`src/rtl/mem_refill_arbiter_if.sv`:
```
// Bundle of every handshake/data signal between the refill arbiter, the two
// cache miss handlers and the external memory port.
//   slave  : arbiter view (drives *_ready, *_rvalid, *_done, mem_* requests)
//   master : environment view (caches + memory model drive the other side)
interface mem_refill_arbiter_if #(
  parameter int ADDR_WIDTH = 26,
  parameter int DATA_WIDTH = 32
);
  // I-cache refill path
  logic                  ic_req_valid;
  logic [ADDR_WIDTH-1:0] ic_req_addr;
  logic                  ic_req_ready;
  logic [DATA_WIDTH-1:0] ic_rdata;
  logic                  ic_rvalid;
  logic                  ic_done;
  // D-cache refill / writeback path
  logic                  dc_req_valid;
  logic                  dc_req_write;
  logic [ADDR_WIDTH-1:0] dc_req_addr;
  logic                  dc_req_ready;
  logic [DATA_WIDTH-1:0] dc_wdata;
  logic                  dc_wready;
  logic [DATA_WIDTH-1:0] dc_rdata;
  logic                  dc_rvalid;
  logic                  dc_done;
  // external memory port
  logic                  mem_req_valid;
  logic                  mem_req_write;
  logic [ADDR_WIDTH-1:0] mem_req_addr;
  logic                  mem_req_ready;
  logic                  mem_wvalid;
  logic [DATA_WIDTH-1:0] mem_wdata;
  logic                  mem_wready;
  logic [DATA_WIDTH-1:0] mem_rdata;
  logic                  mem_rvalid;
  logic                  proto_err;

  modport slave (
    input  ic_req_valid, ic_req_addr,
    output ic_req_ready, ic_rdata, ic_rvalid, ic_done,
    input  dc_req_valid, dc_req_write, dc_req_addr, dc_wdata,
    output dc_req_ready, dc_wready, dc_rdata, dc_rvalid, dc_done,
    output mem_req_valid, mem_req_write, mem_req_addr, mem_wvalid, mem_wdata,
    input  mem_req_ready, mem_wready, mem_rdata, mem_rvalid,
    output proto_err
  );

  modport master (
    output ic_req_valid, ic_req_addr,
    input  ic_req_ready, ic_rdata, ic_rvalid, ic_done,
    output dc_req_valid, dc_req_write, dc_req_addr, dc_wdata,
    input  dc_req_ready, dc_wready, dc_rdata, dc_rvalid, dc_done,
    input  mem_req_valid, mem_req_write, mem_req_addr, mem_wvalid, mem_wdata,
    output mem_req_ready, mem_wready, mem_rdata, mem_rvalid,
    input  proto_err
  );
endinterface

```
`src/rtl/mem_refill_arbiter.sv`:
```
// Round-robin arbiter sharing one external memory port between the I-cache
// refill path and the D-cache refill/writeback path. One requester owns the
// port for a whole line burst: IDLE (arbitrate) -> ADDR -> LINE_WORDS beats
// (RDATA or WDATA) -> DONE -> IDLE.
// Ports:
//   clk   : clock
//   rst_n : synchronous active-low reset
//   bus   : mem_refill_arbiter_if.slave (cache request/response + memory port)
module mem_refill_arbiter #(
  parameter int ADDR_WIDTH = 26,
  parameter int DATA_WIDTH = 32,
  parameter int LINE_WORDS = 4
) (
  input logic                 clk,
  input logic                 rst_n,
  mem_refill_arbiter_if.slave bus
);

  localparam int CW = $clog2(LINE_WORDS);
  localparam logic [CW-1:0] LAST_BEAT = CW'(LINE_WORDS - 1);

  localparam logic [2:0] S_IDLE  = 3'd0;
  localparam logic [2:0] S_ADDR  = 3'd1;
  localparam logic [2:0] S_RDATA = 3'd2;
  localparam logic [2:0] S_WDATA = 3'd3;
  localparam logic [2:0] S_DONE  = 3'd4;

  localparam logic OWN_IC = 1'b0;
  localparam logic OWN_DC = 1'b1;

  typedef struct packed {
    logic                  owner;
    logic                  write;
    logic [ADDR_WIDTH-1:0] addr;
  } grant_t;

  logic [2:0]    state;
  logic [CW-1:0] cnt;
  grant_t        gnt;
  logic          last_grant;
  logic          proto_err_q;

  logic in_addr, in_rd, in_wr, in_done;
  logic pick_dc, rd_beat, wr_beat, own_ic, own_dc;

  assign in_addr = (state == S_ADDR);
  assign in_rd   = (state == S_RDATA);
  assign in_wr   = (state == S_WDATA);
  assign in_done = (state == S_DONE);
  assign own_ic  = (gnt.owner == OWN_IC);
  assign own_dc  = (gnt.owner == OWN_DC);

  // D-cache wins when alone, or on a tie when the I-cache went last.
  assign pick_dc = bus.dc_req_valid & (~bus.ic_req_valid | (last_grant == OWN_IC));

  assign rd_beat = in_rd & bus.mem_rvalid;
  assign wr_beat = in_wr & bus.mem_wready;

  // Address phase, driven straight from the registered grant.
  assign bus.mem_req_valid = in_addr;
  assign bus.mem_req_write = in_addr & gnt.write;
  assign bus.mem_req_addr  = in_addr ? gnt.addr : '0;
  assign bus.ic_req_ready  = in_addr & bus.mem_req_ready & own_ic;
  assign bus.dc_req_ready  = in_addr & bus.mem_req_ready & own_dc;

  // Read beats forwarded with zero latency; the buses stay 0 when not owned.
  assign bus.ic_rvalid = rd_beat & own_ic;
  assign bus.dc_rvalid = rd_beat & own_dc;
  assign bus.ic_rdata  = bus.ic_rvalid ? bus.mem_rdata : '0;
  assign bus.dc_rdata  = bus.dc_rvalid ? bus.mem_rdata : '0;

  // Writeback beats pass straight through; only the D-cache ever writes.
  assign bus.mem_wvalid = in_wr;
  assign bus.mem_wdata  = in_wr ? bus.dc_wdata : '0;
  assign bus.dc_wready  = wr_beat;

  assign bus.ic_done   = in_done & own_ic;
  assign bus.dc_done   = in_done & own_dc;
  assign bus.proto_err = proto_err_q;

  always_ff @(posedge clk) begin
    if (!rst_n) begin
      state       <= S_IDLE;
      cnt         <= '0;
      gnt         <= '0;
      last_grant  <= OWN_IC;
      proto_err_q <= 1'b0;
    end else begin
      // Stray read beats are dropped but remembered until reset.
      if (bus.mem_rvalid && !in_rd) proto_err_q <= 1'b1;

      case (state)
        S_IDLE: begin
          if (bus.ic_req_valid || bus.dc_req_valid) begin
            gnt.owner <= pick_dc;
            gnt.write <= pick_dc & bus.dc_req_write;
            gnt.addr  <= pick_dc ? bus.dc_req_addr : bus.ic_req_addr;
            state     <= S_ADDR;
          end
        end
        S_ADDR: begin
          if (bus.mem_req_ready) state <= gnt.write ? S_WDATA : S_RDATA;
        end
        S_RDATA: begin
          if (rd_beat) begin
            cnt <= cnt + 1'b1;
            if (cnt == LAST_BEAT) state <= S_DONE;
          end
        end
        S_WDATA: begin
          if (wr_beat) begin
            cnt <= cnt + 1'b1;
            if (cnt == LAST_BEAT) state <= S_DONE;
          end
        end
        S_DONE: begin
          last_grant <= gnt.owner;
          cnt        <= '0;
          state      <= S_IDLE;
        end
        default: state <= S_IDLE;
      endcase
    end
  end

endmodule

```
`src/flat_wrapper.sv`:
```
// flat-port wrapper written by rule: the top's interface ports become plain ports
module mem_refill_arbiter_flat 
#(
  parameter int ADDR_WIDTH = 26,
  parameter int DATA_WIDTH = 32,
  parameter int LINE_WORDS = 4
)
  (clk, rst_n, bus_ic_req_valid, bus_ic_req_addr, bus_ic_req_ready, bus_ic_rdata, bus_ic_rvalid, bus_ic_done, bus_dc_req_valid, bus_dc_req_write, bus_dc_req_addr, bus_dc_wdata, bus_dc_req_ready, bus_dc_wready, bus_dc_rdata, bus_dc_rvalid, bus_dc_done, bus_mem_req_valid, bus_mem_req_write, bus_mem_req_addr, bus_mem_wvalid, bus_mem_wdata, bus_mem_req_ready, bus_mem_wready, bus_mem_rdata, bus_mem_rvalid, bus_proto_err);
  mem_refill_arbiter_if #(.ADDR_WIDTH(ADDR_WIDTH), .DATA_WIDTH(DATA_WIDTH)) bus_i ();
  input logic clk;
  input logic rst_n;
  input wire logic [$bits(bus_i.ic_req_valid)-1:0] bus_ic_req_valid;
  input wire logic [$bits(bus_i.ic_req_addr)-1:0] bus_ic_req_addr;
  output wire logic [$bits(bus_i.ic_req_ready)-1:0] bus_ic_req_ready;
  output wire logic [$bits(bus_i.ic_rdata)-1:0] bus_ic_rdata;
  output wire logic [$bits(bus_i.ic_rvalid)-1:0] bus_ic_rvalid;
  output wire logic [$bits(bus_i.ic_done)-1:0] bus_ic_done;
  input wire logic [$bits(bus_i.dc_req_valid)-1:0] bus_dc_req_valid;
  input wire logic [$bits(bus_i.dc_req_write)-1:0] bus_dc_req_write;
  input wire logic [$bits(bus_i.dc_req_addr)-1:0] bus_dc_req_addr;
  input wire logic [$bits(bus_i.dc_wdata)-1:0] bus_dc_wdata;
  output wire logic [$bits(bus_i.dc_req_ready)-1:0] bus_dc_req_ready;
  output wire logic [$bits(bus_i.dc_wready)-1:0] bus_dc_wready;
  output wire logic [$bits(bus_i.dc_rdata)-1:0] bus_dc_rdata;
  output wire logic [$bits(bus_i.dc_rvalid)-1:0] bus_dc_rvalid;
  output wire logic [$bits(bus_i.dc_done)-1:0] bus_dc_done;
  output wire logic [$bits(bus_i.mem_req_valid)-1:0] bus_mem_req_valid;
  output wire logic [$bits(bus_i.mem_req_write)-1:0] bus_mem_req_write;
  output wire logic [$bits(bus_i.mem_req_addr)-1:0] bus_mem_req_addr;
  output wire logic [$bits(bus_i.mem_wvalid)-1:0] bus_mem_wvalid;
  output wire logic [$bits(bus_i.mem_wdata)-1:0] bus_mem_wdata;
  input wire logic [$bits(bus_i.mem_req_ready)-1:0] bus_mem_req_ready;
  input wire logic [$bits(bus_i.mem_wready)-1:0] bus_mem_wready;
  input wire logic [$bits(bus_i.mem_rdata)-1:0] bus_mem_rdata;
  input wire logic [$bits(bus_i.mem_rvalid)-1:0] bus_mem_rvalid;
  output wire logic [$bits(bus_i.proto_err)-1:0] bus_proto_err;
  assign bus_i.ic_req_valid = bus_ic_req_valid;
  assign bus_i.ic_req_addr = bus_ic_req_addr;
  assign bus_ic_req_ready = bus_i.ic_req_ready;
  assign bus_ic_rdata = bus_i.ic_rdata;
  assign bus_ic_rvalid = bus_i.ic_rvalid;
  assign bus_ic_done = bus_i.ic_done;
  assign bus_i.dc_req_valid = bus_dc_req_valid;
  assign bus_i.dc_req_write = bus_dc_req_write;
  assign bus_i.dc_req_addr = bus_dc_req_addr;
  assign bus_i.dc_wdata = bus_dc_wdata;
  assign bus_dc_req_ready = bus_i.dc_req_ready;
  assign bus_dc_wready = bus_i.dc_wready;
  assign bus_dc_rdata = bus_i.dc_rdata;
  assign bus_dc_rvalid = bus_i.dc_rvalid;
  assign bus_dc_done = bus_i.dc_done;
  assign bus_mem_req_valid = bus_i.mem_req_valid;
  assign bus_mem_req_write = bus_i.mem_req_write;
  assign bus_mem_req_addr = bus_i.mem_req_addr;
  assign bus_mem_wvalid = bus_i.mem_wvalid;
  assign bus_mem_wdata = bus_i.mem_wdata;
  assign bus_i.mem_req_ready = bus_mem_req_ready;
  assign bus_i.mem_wready = bus_mem_wready;
  assign bus_i.mem_rdata = bus_mem_rdata;
  assign bus_i.mem_rvalid = bus_mem_rvalid;
  assign bus_proto_err = bus_i.proto_err;
  mem_refill_arbiter #(.ADDR_WIDTH(ADDR_WIDTH), .DATA_WIDTH(DATA_WIDTH), .LINE_WORDS(LINE_WORDS)) u_core (.clk(clk), .rst_n(rst_n), .bus(bus_i));
endmodule
```
`config.mk`:
```
export PLATFORM = asap7
export DESIGN_NAME = mem_refill_arbiter_flat
export DESIGN_NICKNAME = d
export VERILOG_FILES = /design/src/rtl/mem_refill_arbiter_if.sv /design/src/rtl/mem_refill_arbiter.sv /design/src/flat_wrapper.sv
export SDC_FILE = /design/constraint.sdc
export NUM_CORES = 1
export LEC_CHECK = 0
export ABC_CLOCK_PERIOD_IN_PS = 210
export BUFFER_PORTS_ARGS = -buffer_cell BUFx4_ASAP7_75t_R
export CORE_ASPECT_RATIO = 0.7
export CORE_MARGIN = 1
export CORE_UTILIZATION = 40
export CORNER = BC
export DETAILED_ROUTE_END_ITERATION = 10
export PLACE_DENSITY = 0.82
export SLEW_MARGIN = 40
export SYNTH_ARGS = -nofsm -noshare
export SYNTH_HDL_FRONTEND = slang
export SYNTH_SLANG_ARGS = --single-unit
```
`constraint.sdc`:
```
# times in ps, capacitances in fF
create_clock -name clk -period 210 [get_ports clk]
set_input_delay 52.5 -clock clk [delete_from_list [all_inputs] [get_ports clk]]
set_output_delay 52.5 -clock clk [all_outputs]
set_load 1 [all_outputs]
```
### Word-level counts from Yosys, hierarchy flattened

Cells that the tools add are included.

* register bits: 35
* bits of input ports: 124
* output and inout bits: 133

* add/subtract/negate cells: 1
* eq/ne operators: 9
* multiplexer cells: 15
* bitwise logic cells: 16
* reductions and logical operators: 8

Operator list (number)
* $mux W32: 3
* $mux W26: 2
* $mux W3: 5
* $and A1 B1 Y1: 12
* $pmux W3 S4: 1
* $eq A3 B2 Y1 const B: 2
* $ne A2 B2 Y1 const B: 3
* $pmux W2 S3: 1
* $mux W2: 2
* $reduce_and A4 Y1: 1
* $eq A3 B1 Y1 const B: 1
* $eq A3 B3 Y1 const B: 1
* $logic_not A3 Y1: 1
* $not A1 Y1: 3
* $reduce_and A3 Y1: 1
* $reduce_bool A3 Y1: 1
* $add A2 B1 Y2 const B: 1
* $eq A2 B2 Y1 const B: 1
* $ne A2 B1 Y1 const B: 1
* $reduce_and A2 Y1: 1
* $logic_and A1 B1 Y1: 1
* $logic_not A1 Y1: 1
* $logic_or A1 B1 Y1: 1
* $mux W1: 1
* $or A1 B1 Y1: 1

### Logic depth before layout (Yosys ltp)

Gate-level depths: netlist of the first run.

* depth after elaboration: 4
* mapped depth: 7

### Worst setup path before layout of the first run

Ideal clock, no wire load.

* kind: register to output
* start point: register u_core.state[1]
* end point: output bus_dc_rdata[24]
* arrival time: 152.0 ps
* required time: 157.5 ps
* setup slack: 5.5 ps
* stages on the path, launching flop included: 6
* buffers on the path: 2
* path through: DFFHQNx1 -> INVx2 -> AND4x1 -> BUFx3 -> BUFx3 -> AND3x1

* cells in the longest elaborated chain, start to end: 4

Ends and longest elaborated chain
* start, declared: line mem_refill_arbiter.sv:37 `logic [2:0] state;`
* start signal, assigned: line mem_refill_arbiter.sv:102 `if (bus.mem_req_ready) state <= gnt.write ? S_WDATA : S_RDATA;`
* $eq A3 B2 Y1: line mem_refill_arbiter.sv:47 `assign in_rd = (state == S_RDATA);`
* $and A1 B1 Y1: line mem_refill_arbiter.sv:56 `assign rd_beat = in_rd & bus.mem_rvalid;`
* $and A1 B1 Y1: line mem_refill_arbiter.sv:68 `assign bus.dc_rvalid = rd_beat & own_dc;`
* $mux W32: line mem_refill_arbiter.sv:70 `assign bus.dc_rdata = bus.dc_rvalid ? bus.mem_rdata : '0;`
* end, declared: line flat_wrapper.sv:24 `output wire logic [$bits(bus_i.dc_rdata)-1:0] bus_dc_rdata;`

No other way between the ends.

### Final worst setup path of the first run

* start point: register u_core.state[0]
* end point: output bus_dc_rdata[19]

The elaborated chain is that of the path after synthesis.

==> results.cfg, run 1 <==
[status]
status = finished with violations
failed_checks = setup timing

[final_layout]
area_delta_synth_final_pct = 88.9
fin_area_sq_um = 74.1
final_nets = 741
n_antenna_cell = 0
drive_gt1_frac = 0.712
nFillCells = 485

[power_and_ir_drop]
p_comb_frac = 0.616
cell_internal_pwr_mw = 1.18
power_mw = 1.87
power_switching_uw = 690
clockPowerShare = 0.124
leakagePower_nw = 59.7
swShare = 0.369
seqPwrFrac = 0.260
ir_drop_mv = 10.2
power.density_nw_per_um2 = 25200

[yosys]
synth_nets = 477
syn_inst = 353
ys_seq_area_frac = 0.260
syn_area_per_cell_sq_um = 0.111
ys.flop_type = DFFHQNx1
synth.most_common_cell = AND3x1
synth_area_sq_um = 39.2
async_flop_share = 0
synth_top_area_frac = 0.260
synth_cell_types = 26
yosys-top-cells-count = 67 x AND3x1, 66 x AND2x2, 35 x DFFHQNx1
ys_top_cells_by_area = DFFHQNx1 26%, AND3x1 15%, AND2x2 15%
yosys.area.top_type = DFFHQNx1
ys_ff_latch = 35
ys_warn_count = 1

[drt]
wl_m2_microns = 471
post-route-drc-count = 0
dr_total_vias = 4344
wl_per_cell_microns = 2.09
dr.first_iter.drc_count = 58
wl_m4_microns = 187
top_layer_used = M5
drt-total-wl_microns = 1420
m3_wirelength_microns = 627
drt.antenna.violating_nets = 0
dr.pass1.iters = 4
via_per_inst = 6.41

[cts]
cts_tree = done
clock_latency_ps = 41
numCtsBuffers = 5
cts_max_level = 2
clock-sinks = 35
clockBufferDepth = 2
clkSlewWorstSetupHoldPaths_ps = 17
cts-root-buf = BUFx4

[floorplanning]
initial_core_util = 0.411
core_sq_um = 95.4
die_h_microns = 10.3
core.rowCount = 30
ios = 257
dieArea_sq_um = 142
die_x_microns = 13.8

[place]
dpl_cell_area_sq_um = 66.1
place_ws_ps = -9.83
port_buffers = 256
hpwl_microns = 1120
gp_congestion = 0.616

[run]
maxCapViolations = 0

[min_path]
worstHoldStart = bus_dc_req_write
hold_class = input pin to flip-flop

[sta]
final_hold_viol_count = 0
finalMaxSlewViolations = 0
fin_skew_ps = 2.44
fin_crit_ps = 241
period_share = 1.15
setup_viol = 132
slew_headroom = 0.781
rsz0062_at_grt = yes
tightestPinTransition_ps = 70.1
fmax_mhz = 4150
fin_tns_setup_ps = -3362
layout_setup_ws_ps = -30.8

[critical_path]
startpoint_type = flip-flop
endpoint = bus_dc_rdata[19]
r2r_cells = 7
cp.required_ps = 158
cp_max_fo = 23
reg2reg_from = u_core.state[0]$_SDFFE_PN0P_
end_kind = output port
ff2ff_setup_slack_ps = 21
critical_path.startpoint = u_core.state[0]$_SDFFE_PN0P_
r2r_end = u_core.gnt[19]$_SDFFE_PN0P_
crit_arrival_ps = 188
path_class = flip-flop to output port

[global_routing]
grt_max_degree = 36
grt_pass1_wl_microns = 2190
overflow = 0
grt_pass1_vias = 4229
grtUsageTotal = 0.119
==> cells in the final DEF (no fill, tap or decap), types with 5 or more instances in the layout <==
cell type / netlist / routed
NAND2x1: 30 / 29
INVx1: 6 / 6
AO21x1: 27 / 27
BUFx4: 0 / 165
BUFx6f: 5 / 41
BUFx3: 10 / 17
BUFx12f: 0 / 5
DFFHQNx1: 35 / 34
OA211x2: 30 / 30
OA21x2: 5 / 5
NOR2x2: 0 / 26
AND3x1: 67 / 66
AND2x2: 66 / 65
BUFx4f: 1 / 70
==> layout make-up <==
type | instances | area, sq um | area share
clock buffer | 8 | 1.18 | 0.0159
inverter | 10 | 0.539 | 0.00728
timing repair buffer | 291 | 33.0 | 0.446
sequential | 35 | 10.2 | 0.138
multi-input combinational | 274 | 27.3 | 0.369
tap | 60 | 1.75 | 0.0236
==> power by group through the flow <==
stage	registers, mW	clock network [mW]	logic [mW]
after CTS	0.485	0.234	1.14
after global routing	0.490	0.242	1.20
after global placement	0.469	0	0.901
after detailed placement	0.469	0	0.911
final	0.486	0.232	1.15
after floorplan	0.471	0	0.607
==> worst min-delay path by stage <==
stage / endpoint / slack [ps] / depth (start not counted)
global placement: u_core.last_grant$_SDFFE_PN0P_ / 46 / 1
finish: u_core.gnt[26]$_SDFFE_PN0P_ / 42 / 3
global route: u_core.gnt[26]$_SDFFE_PN0P_ / 40 / 3
detailed placement: u_core.last_grant$_SDFFE_PN0P_ / 46 / 1
floorplan: u_core.last_grant$_SDFFE_PN0P_ / 44 / 1
CTS: u_core.gnt[26]$_SDFFE_PN0P_ / 41 / 3
==> registers in the layout (all words and copies together) (netlist names) <==
name,count
u_core.cnt,2
u_core.own_dc,1
u_core.gnt,27
u_core.last_grant,1
u_core.bus.proto_err,1
u_core.state,3
==> metal layers <==
layer  up-vias  track usage
M5           0       0.0601
M3         369        0.226
M6           0            0
M1        1724            -
M4         161       0.0689
M7           -            0
M2        2090        0.232
==> critical path, stage by stage, from the launching register on <==
cell and delay [ps]:
DFFHQNx1 48, AND4x2 38, BUFx6f 23, AND3x1 22
BUFx4f 14
==> per-stage QoR <==
step	util	instances	hold WS [ps]
final	0.777	678	41.7
after CTS	0.769	675	41.5
after detailed placement	0.693	654	46.1
after global placement	0.693	654	45.8
after floorplan	-	353	43.5
after global routing	0.777	678	40.3
==> kinds of logic (layout without fill, tap and decap cells) <==
family,count (synthesis),count (layout),synth area share
AO/OA/AOI/OAI,70,70,0.188
buffers and inverters,44,309,0.0900
flip-flops,35,35,0.260
AND/OR/NAND/NOR,204,204,0.462
==> what timing repair did <==
action,4_1_cts,5_1_grt
endpoints found under the hold margin,0,0
setup buffers,7,2
gates resized for setup,166,28
pin swaps,6,5
hold buffers,0,0
setup endpoints to repair,132,132
cloned,6,1
Note: power is estimated with default switching activity, not from simulation.
==> run 2, diff against run 1 <==
==> constraint.sdc (replaced) <==
# times in ps, capacitances in fF
create_clock -name clk -period 210 [get_ports clk]
set_input_delay 42 -clock clk [delete_from_list [all_inputs] [get_ports clk]]
set_output_delay 42 -clock clk [all_outputs]
set_load 1 [all_outputs]
==> run 2 against run 1 <==
Effect of this change: the run still ends with setup timing unresolved; fmax grew 0.73%; final area is 6.8% higher; core utilization rose by 5.3 points.
==> results.cfg, run 2 (synthesis gave the netlist of run 1 again) <==
[final_layout]
n_antenna_cell = 0
multi_input_area_sq_um = 29.4
largest_reg_flops = 27
area_delta_synth_final_pct = 102
seq_area_sq_um = 10.2
drive_gt1_frac = 0.718
layout_common_cells = 149 x BUFx4, 81 x BUFx6f, 66 x AND3x1
layout_commonest_cell = BUFx4
final_nets = 754
reg.largest.list = u_core.gnt: 27 flops, u_core.state: 3 flops, u_core.cnt: 2 flops
nFillCells = 414
regMostFlops = u_core.gnt

[power_and_ir_drop]
clockPowerShare = 0.090
swShare = 0.387
ir_drop_mv = 9.81
power.density_nw_per_um2 = 24300
cell_internal_pwr_mw = 1.18
power_switching_uw = 744
power_mw = 1.92
leakagePower_nw = 68.0
p_comb_frac = 0.656
seqPwrFrac = 0.254

[drt]
wl_m2_microns = 497
dr.first_iter.drc_count = 124
wl_m4_microns = 210
post-route-drc-count = 0
drt-total-wl_microns = 1650
dr.pass1.iters = 4
wl_per_cell_microns = 2.39
dr_total_vias = 4725
drt.antenna.violating_nets = 0
m3_wirelength_microns = 806
via_per_inst = 6.84

[global_routing]
grt_max_degree = 37
grt_pass1_wl_microns = 2540
overflow = 0
grtUsageTotal = 0.140
grt_pass1_vias = 4647

[floorplanning]
core_sq_um = 95.4
initial_core_util = 0.411
ios = 257
dieArea_sq_um = 142
die_x_microns = 13.8
die_h_microns = 10.3
core.rowCount = 30

[place]
gp_congestion = 0.603
hpwl_microns = 1110
port_buffers = 256

[cts]
clock-sinks = 35
cts_max_level = 2
cts_tree = done
cts-root-buf = BUFx4
numCtsBuffers = 5
clkSlewWorstSetupHoldPaths_ps = 17
clockBufferDepth = 2
clock_latency_ps = 42

[sta]
finalMaxSlewViolations = 0
rsz0062_at_grt = yes
fin_skew_ps = 2.17
fmax_mhz = 4180
layout_setup_ws_ps = -29.1
setup_viol = 131
fin_crit_ps = 239
period_share = 1.14
fin_tns_setup_ps = -2871
final_hold_viol_count = 0
slew_headroom = 0.729
tightestPinTransition_ps = 86.8

[min_path]
hold_class = input pin to flip-flop

[status]
status = finished with violations
failed_checks = setup timing

[critical_path]
crit_arrival_ps = 197
startpoint_type = flip-flop
end_kind = output port
cp.required_ps = 168
cp_max_fo = 8
path_class = flip-flop to output port

[run]
maxCapViolations = 0
[run 2: repair_timing]
action | in CTS | in global routing
pin swaps | 79 | 8
endpoints found under the setup margin | 132 | 132
resized for setup | 298 | 8
gates cloned | 16 | 0
endpoints found under the hold margin | 0 | 0
hold buffers | 0 | 0
setup buffers | 15 | 2
[run 2: final cells by class]
type,instances,share of cell area
repair buffers,304,0.460
multi-input cells,274,0.371
flip-flops and latches,35,0.129
well taps,60,0.0221
clock buffers,6,0.00792
inverters,10,0.00682
clock inverters,2,0.00240
[run 2: per-layer routing]
| metal | up-vias | share of wire | GRT usage |
|---|---|---|---|
| M7 | - | 0 | 0 |
| M6 | 0 | 0 | 0 |
| M5 | 0 | 0.084 | 0.0630 |
| M4 | 171 | 0.13 | 0.0733 |
| M3 | 433 | 0.49 | 0.295 |
| M2 | 2371 | 0.30 | 0.251 |
| M1 | 1750 | - | - |
[run 2: worst max-delay path: stages, from the launching register on]
cell      delay, ps
DFFHQNx1         49
AND4x2           32
BUFx6f           19
BUFx6f           16
AND3x1           20
BUFx4f           14
[run 2: path summary, 6_finish.rpt]
check,to,from,depth (start not counted),slack (ps)
setup / recovery,bus_ic_rdata[19],u_core.state[0]$_SDFFE_PN0P_,5,-29
hold / removal,u_core.gnt[26]$_SDFFE_PN0P_,bus_dc_req_write,3,31
setup reg to reg,u_core.gnt[20]$_SDFFE_PN0P_,u_core.state[2]$_SDFFE_PN0P_,8,14
hold reg to reg,u_core.last_grant$_SDFFE_PN0P_,u_core.last_grant$_SDFFE_PN0P_,1,46
[run 2: power groups by stage]
stage | sequential [mW] | combinational, mW | clock, mW
2_1_floorplan | 0.471 | 0.607 | 0
6_report | 0.488 | 1.26 | 0.173
4_1_cts | 0.486 | 1.24 | 0.174
5_1_grt | 0.492 | 1.30 | 0.182
3_5_place_dp | 0.472 | 0.895 | 0
3_3_place_gp | 0.474 | 0.886 | 0
[run 2: per-stage QoR]
step	cell area (sq um)	std cells	util	worst slack, ps	hold WS [ps]
after floorplan	39.2	353	-	16.0	43.5
after global placement	65.7	650	0.689	11.1	45.6
after detailed placement	65.7	650	0.689	7.73	46.5
after CTS	78.6	689	0.824	-24.6	30.7
after global routing	79.1	691	0.830	-33.1	29.2
final	79.1	691	0.830	-29.1	30.7
==> run 3, diff against run 2 <==
--- a/config.mk
+++ b/config.mk
@@ -13,6 +13,7 @@
 export CORNER = BC
 export DETAILED_ROUTE_END_ITERATION = 10
 export PLACE_DENSITY = 0.82
+export SETUP_SLACK_MARGIN = 20.0
 export SLEW_MARGIN = 40
 export SYNTH_ARGS = -nofsm -noshare
 export SYNTH_HDL_FRONTEND = slang
==> run 3 against run 2 <==
Effect of this change: the run still ends with setup timing unresolved; sequential power about the same; die area unchanged; global-route usage decreased by 1.6 points; hold slack improved by 1.2 ps; flip-flop and latch count unchanged; power increased by 2.2%; fmax increased by 0.20%; worst setup slack improved by 0.48 ps; cell count decreased by 0.58%; final area decreased by 0.24%; count of clock-buffer cells in the layout increased by 2; critical path type unchanged; largest power group unchanged.
==> results.cfg, run 3 (synthesis gave the netlist of run 1 again) <==
[status]
status = finished with violations
failed_checks = setup timing

[final_layout]
layout_commonest_cell = BUFx4
reg.largest.list = u_core.gnt: 27 flops, u_core.state: 3 flops, u_core.cnt: 2 flops
final_nets = 750
n_antenna_cell = 0
multi_input_area_sq_um = 29.2
layout_common_cells = 133 x BUFx4, 77 x BUFx6f, 69 x BUFx4f
nFillCells = 415
drive_gt1_frac = 0.718
seq_area_sq_um = 10.2
largest_reg_flops = 27
regMostFlops = u_core.gnt
area_delta_synth_final_pct = 101

[drt]
post-route-drc-count = 0
drt.antenna.violating_nets = 0
wl_m2_microns = 522
dr.pass1.iters = 2
wl_m4_microns = 191
via_per_inst = 6.71
dr.first_iter.drc_count = 64
drt-total-wl_microns = 1610
m3_wirelength_microns = 761
dr_total_vias = 4611
top_layer_used = M5
wl_per_cell_microns = 2.35

[cts]
numCtsBuffers = 5
cts_max_level = 2
clock-sinks = 35
clkSlewWorstSetupHoldPaths_ps = 16
clockBufferDepth = 2
cts-root-buf = BUFx4
cts_tree = done
cts_hold_buf = 0
clock_latency_ps = 41

[floorplanning]
die_x_microns = 13.8
initial_core_util = 0.411
ios = 257
core_sq_um = 95.4
core.rowCount = 30
dieArea_sq_um = 142
die_h_microns = 10.3

[min_path]
worstHoldStart = bus_dc_req_write
hold_class = input pin to flip-flop
hold_end = u_core.gnt[26]$_SDFFE_PN0P_
hold_depth = 3

[sta]
slew_headroom = 0.767
rsz0062_at_grt = yes
final_hold_viol_count = 0
hold_slack_ps = 31.9
layout_setup_ws_ps = -28.6
finalMaxSlewViolations = 0
fmax_mhz = 4190
tightestPinTransition_ps = 74.6
period_share = 1.14
setup_viol = 132
fin_crit_ps = 239
fin_skew_ps = 1.49

[critical_path]
crit_chain = BUFx3 > AND4x2 > BUFx6f > AND3x1 > BUFx4f
ff2ff_setup_slack_ps = 18
cp_top_family = simple AND/OR/NAND/NOR gates
path_class = flip-flop to output port
cp.required_ps = 168
critical_path_buf_inv_count = 3
end_kind = output port
startpoint_type = flip-flop
r2r_end = u_core.gnt[26]$_SDFFE_PN0P_
critical_path.startpoint = u_core.state[2]$_SDFFE_PN0P_
crit_arrival_ps = 197
reg2reg_from = u_core.state[2]$_SDFFE_PN0P_
r2r_cells = 8
critPathSlowestCell = DFFHQNx2
cp_max_fo = 20
slowest_delay_ps = 43

[power_and_ir_drop]
leakagePower_nw = 67.2
power.density_nw_per_um2 = 24900
power_mw = 1.96
ir_drop_mv = 9.95

[global_routing]
grt_pass1_vias = 4365
overflow = 0
grt_pass1_wl_microns = 2270
grtUsageTotal = 0.124
grt_max_degree = 38

[place]
place_ws_ps = 11.0
port_buffers = 256
gp_congestion = 0.603
hpwl_microns = 1110

[run]
maxCapViolations = 0
run 3: changes by cell type in the layout (fill, tap and decap cells not counted), moves of 2 or more:
| cell | change |
|---|---|
| BUFx4f | +19 |
| BUFx4 | -16 |
| BUFx3 | -5 |
| BUFx6f | -4 |
| AND2x2 | +3 |
| AND2x4 | -3 |
| BUFx2 | +2 |
run 3: cell type report:
class | instances | share of cell area
sequential | 35 | 0.130
tap | 60 | 0.0222
timing repair buffer | 300 | 0.460
multi-input combinational | 274 | 0.370
clock buffer | 8 | 0.0113
inverter | 10 | 0.00702
run 3: how the worst max path moves through the flow:
stage          slack [ps]                to  depth (start not counted)
2_1_floorplan          21  bus_ic_rdata[23]                          5
3_3_place_gp           13  bus_ic_rdata[20]                          5
3_5_place_dp           11  bus_ic_rdata[22]                          5
4_1_cts               -27  bus_ic_rdata[22]                          5
5_1_grt               -32  bus_ic_rdata[29]                          5
6_report              -29  bus_ic_rdata[29]                          5
run 3: power breakdown:
group	total (mW)	internal [mW]	switching [mW]
Combinational	1.29	0.733	0.553
Sequential	0.491	0.394	0.0964
Clock	0.186	0.101	0.0853
run 3: timing repair:
item | CTS | global route
hold endpoints to repair | 0 | 0
pin swaps | 21 | 22
setup endpoints to repair | 132 | 146
setup buffers | 12 | 8
cloned | 6 | 4
resized for setup | 222 | 86
run 3: layer usage:
metal  track usage  up-vias
M1               -     1742
M2           0.241     2305
M3           0.239      399
M4          0.0659      165
M5          0.0613        0
M6               0        0
M7               0        -
run 3: worst reg2reg max path: cells and delay by family, from the launching register on:
family	cells	stage delay (ps)
buffers and inverters	4	68
flip-flops	1	43
AO/OA/AOI/OAI	2	46
AND/OR/NAND/NOR	2	35
run 3: through the flow:
stage | std cells | setup TNS [ps] | utilization | instance area, sq um
final | 687 | -3020 | 0.828 | 78.9
after global routing | 687 | -3605 | 0.828 | 78.9
after CTS | 675 | -2548 | 0.788 | 75.2
after detailed placement | 649 | 0 | 0.688 | 65.6
after global placement | 649 | 0 | 0.688 | 65.6
after floorplan | 353 | 0 | - | 39.4
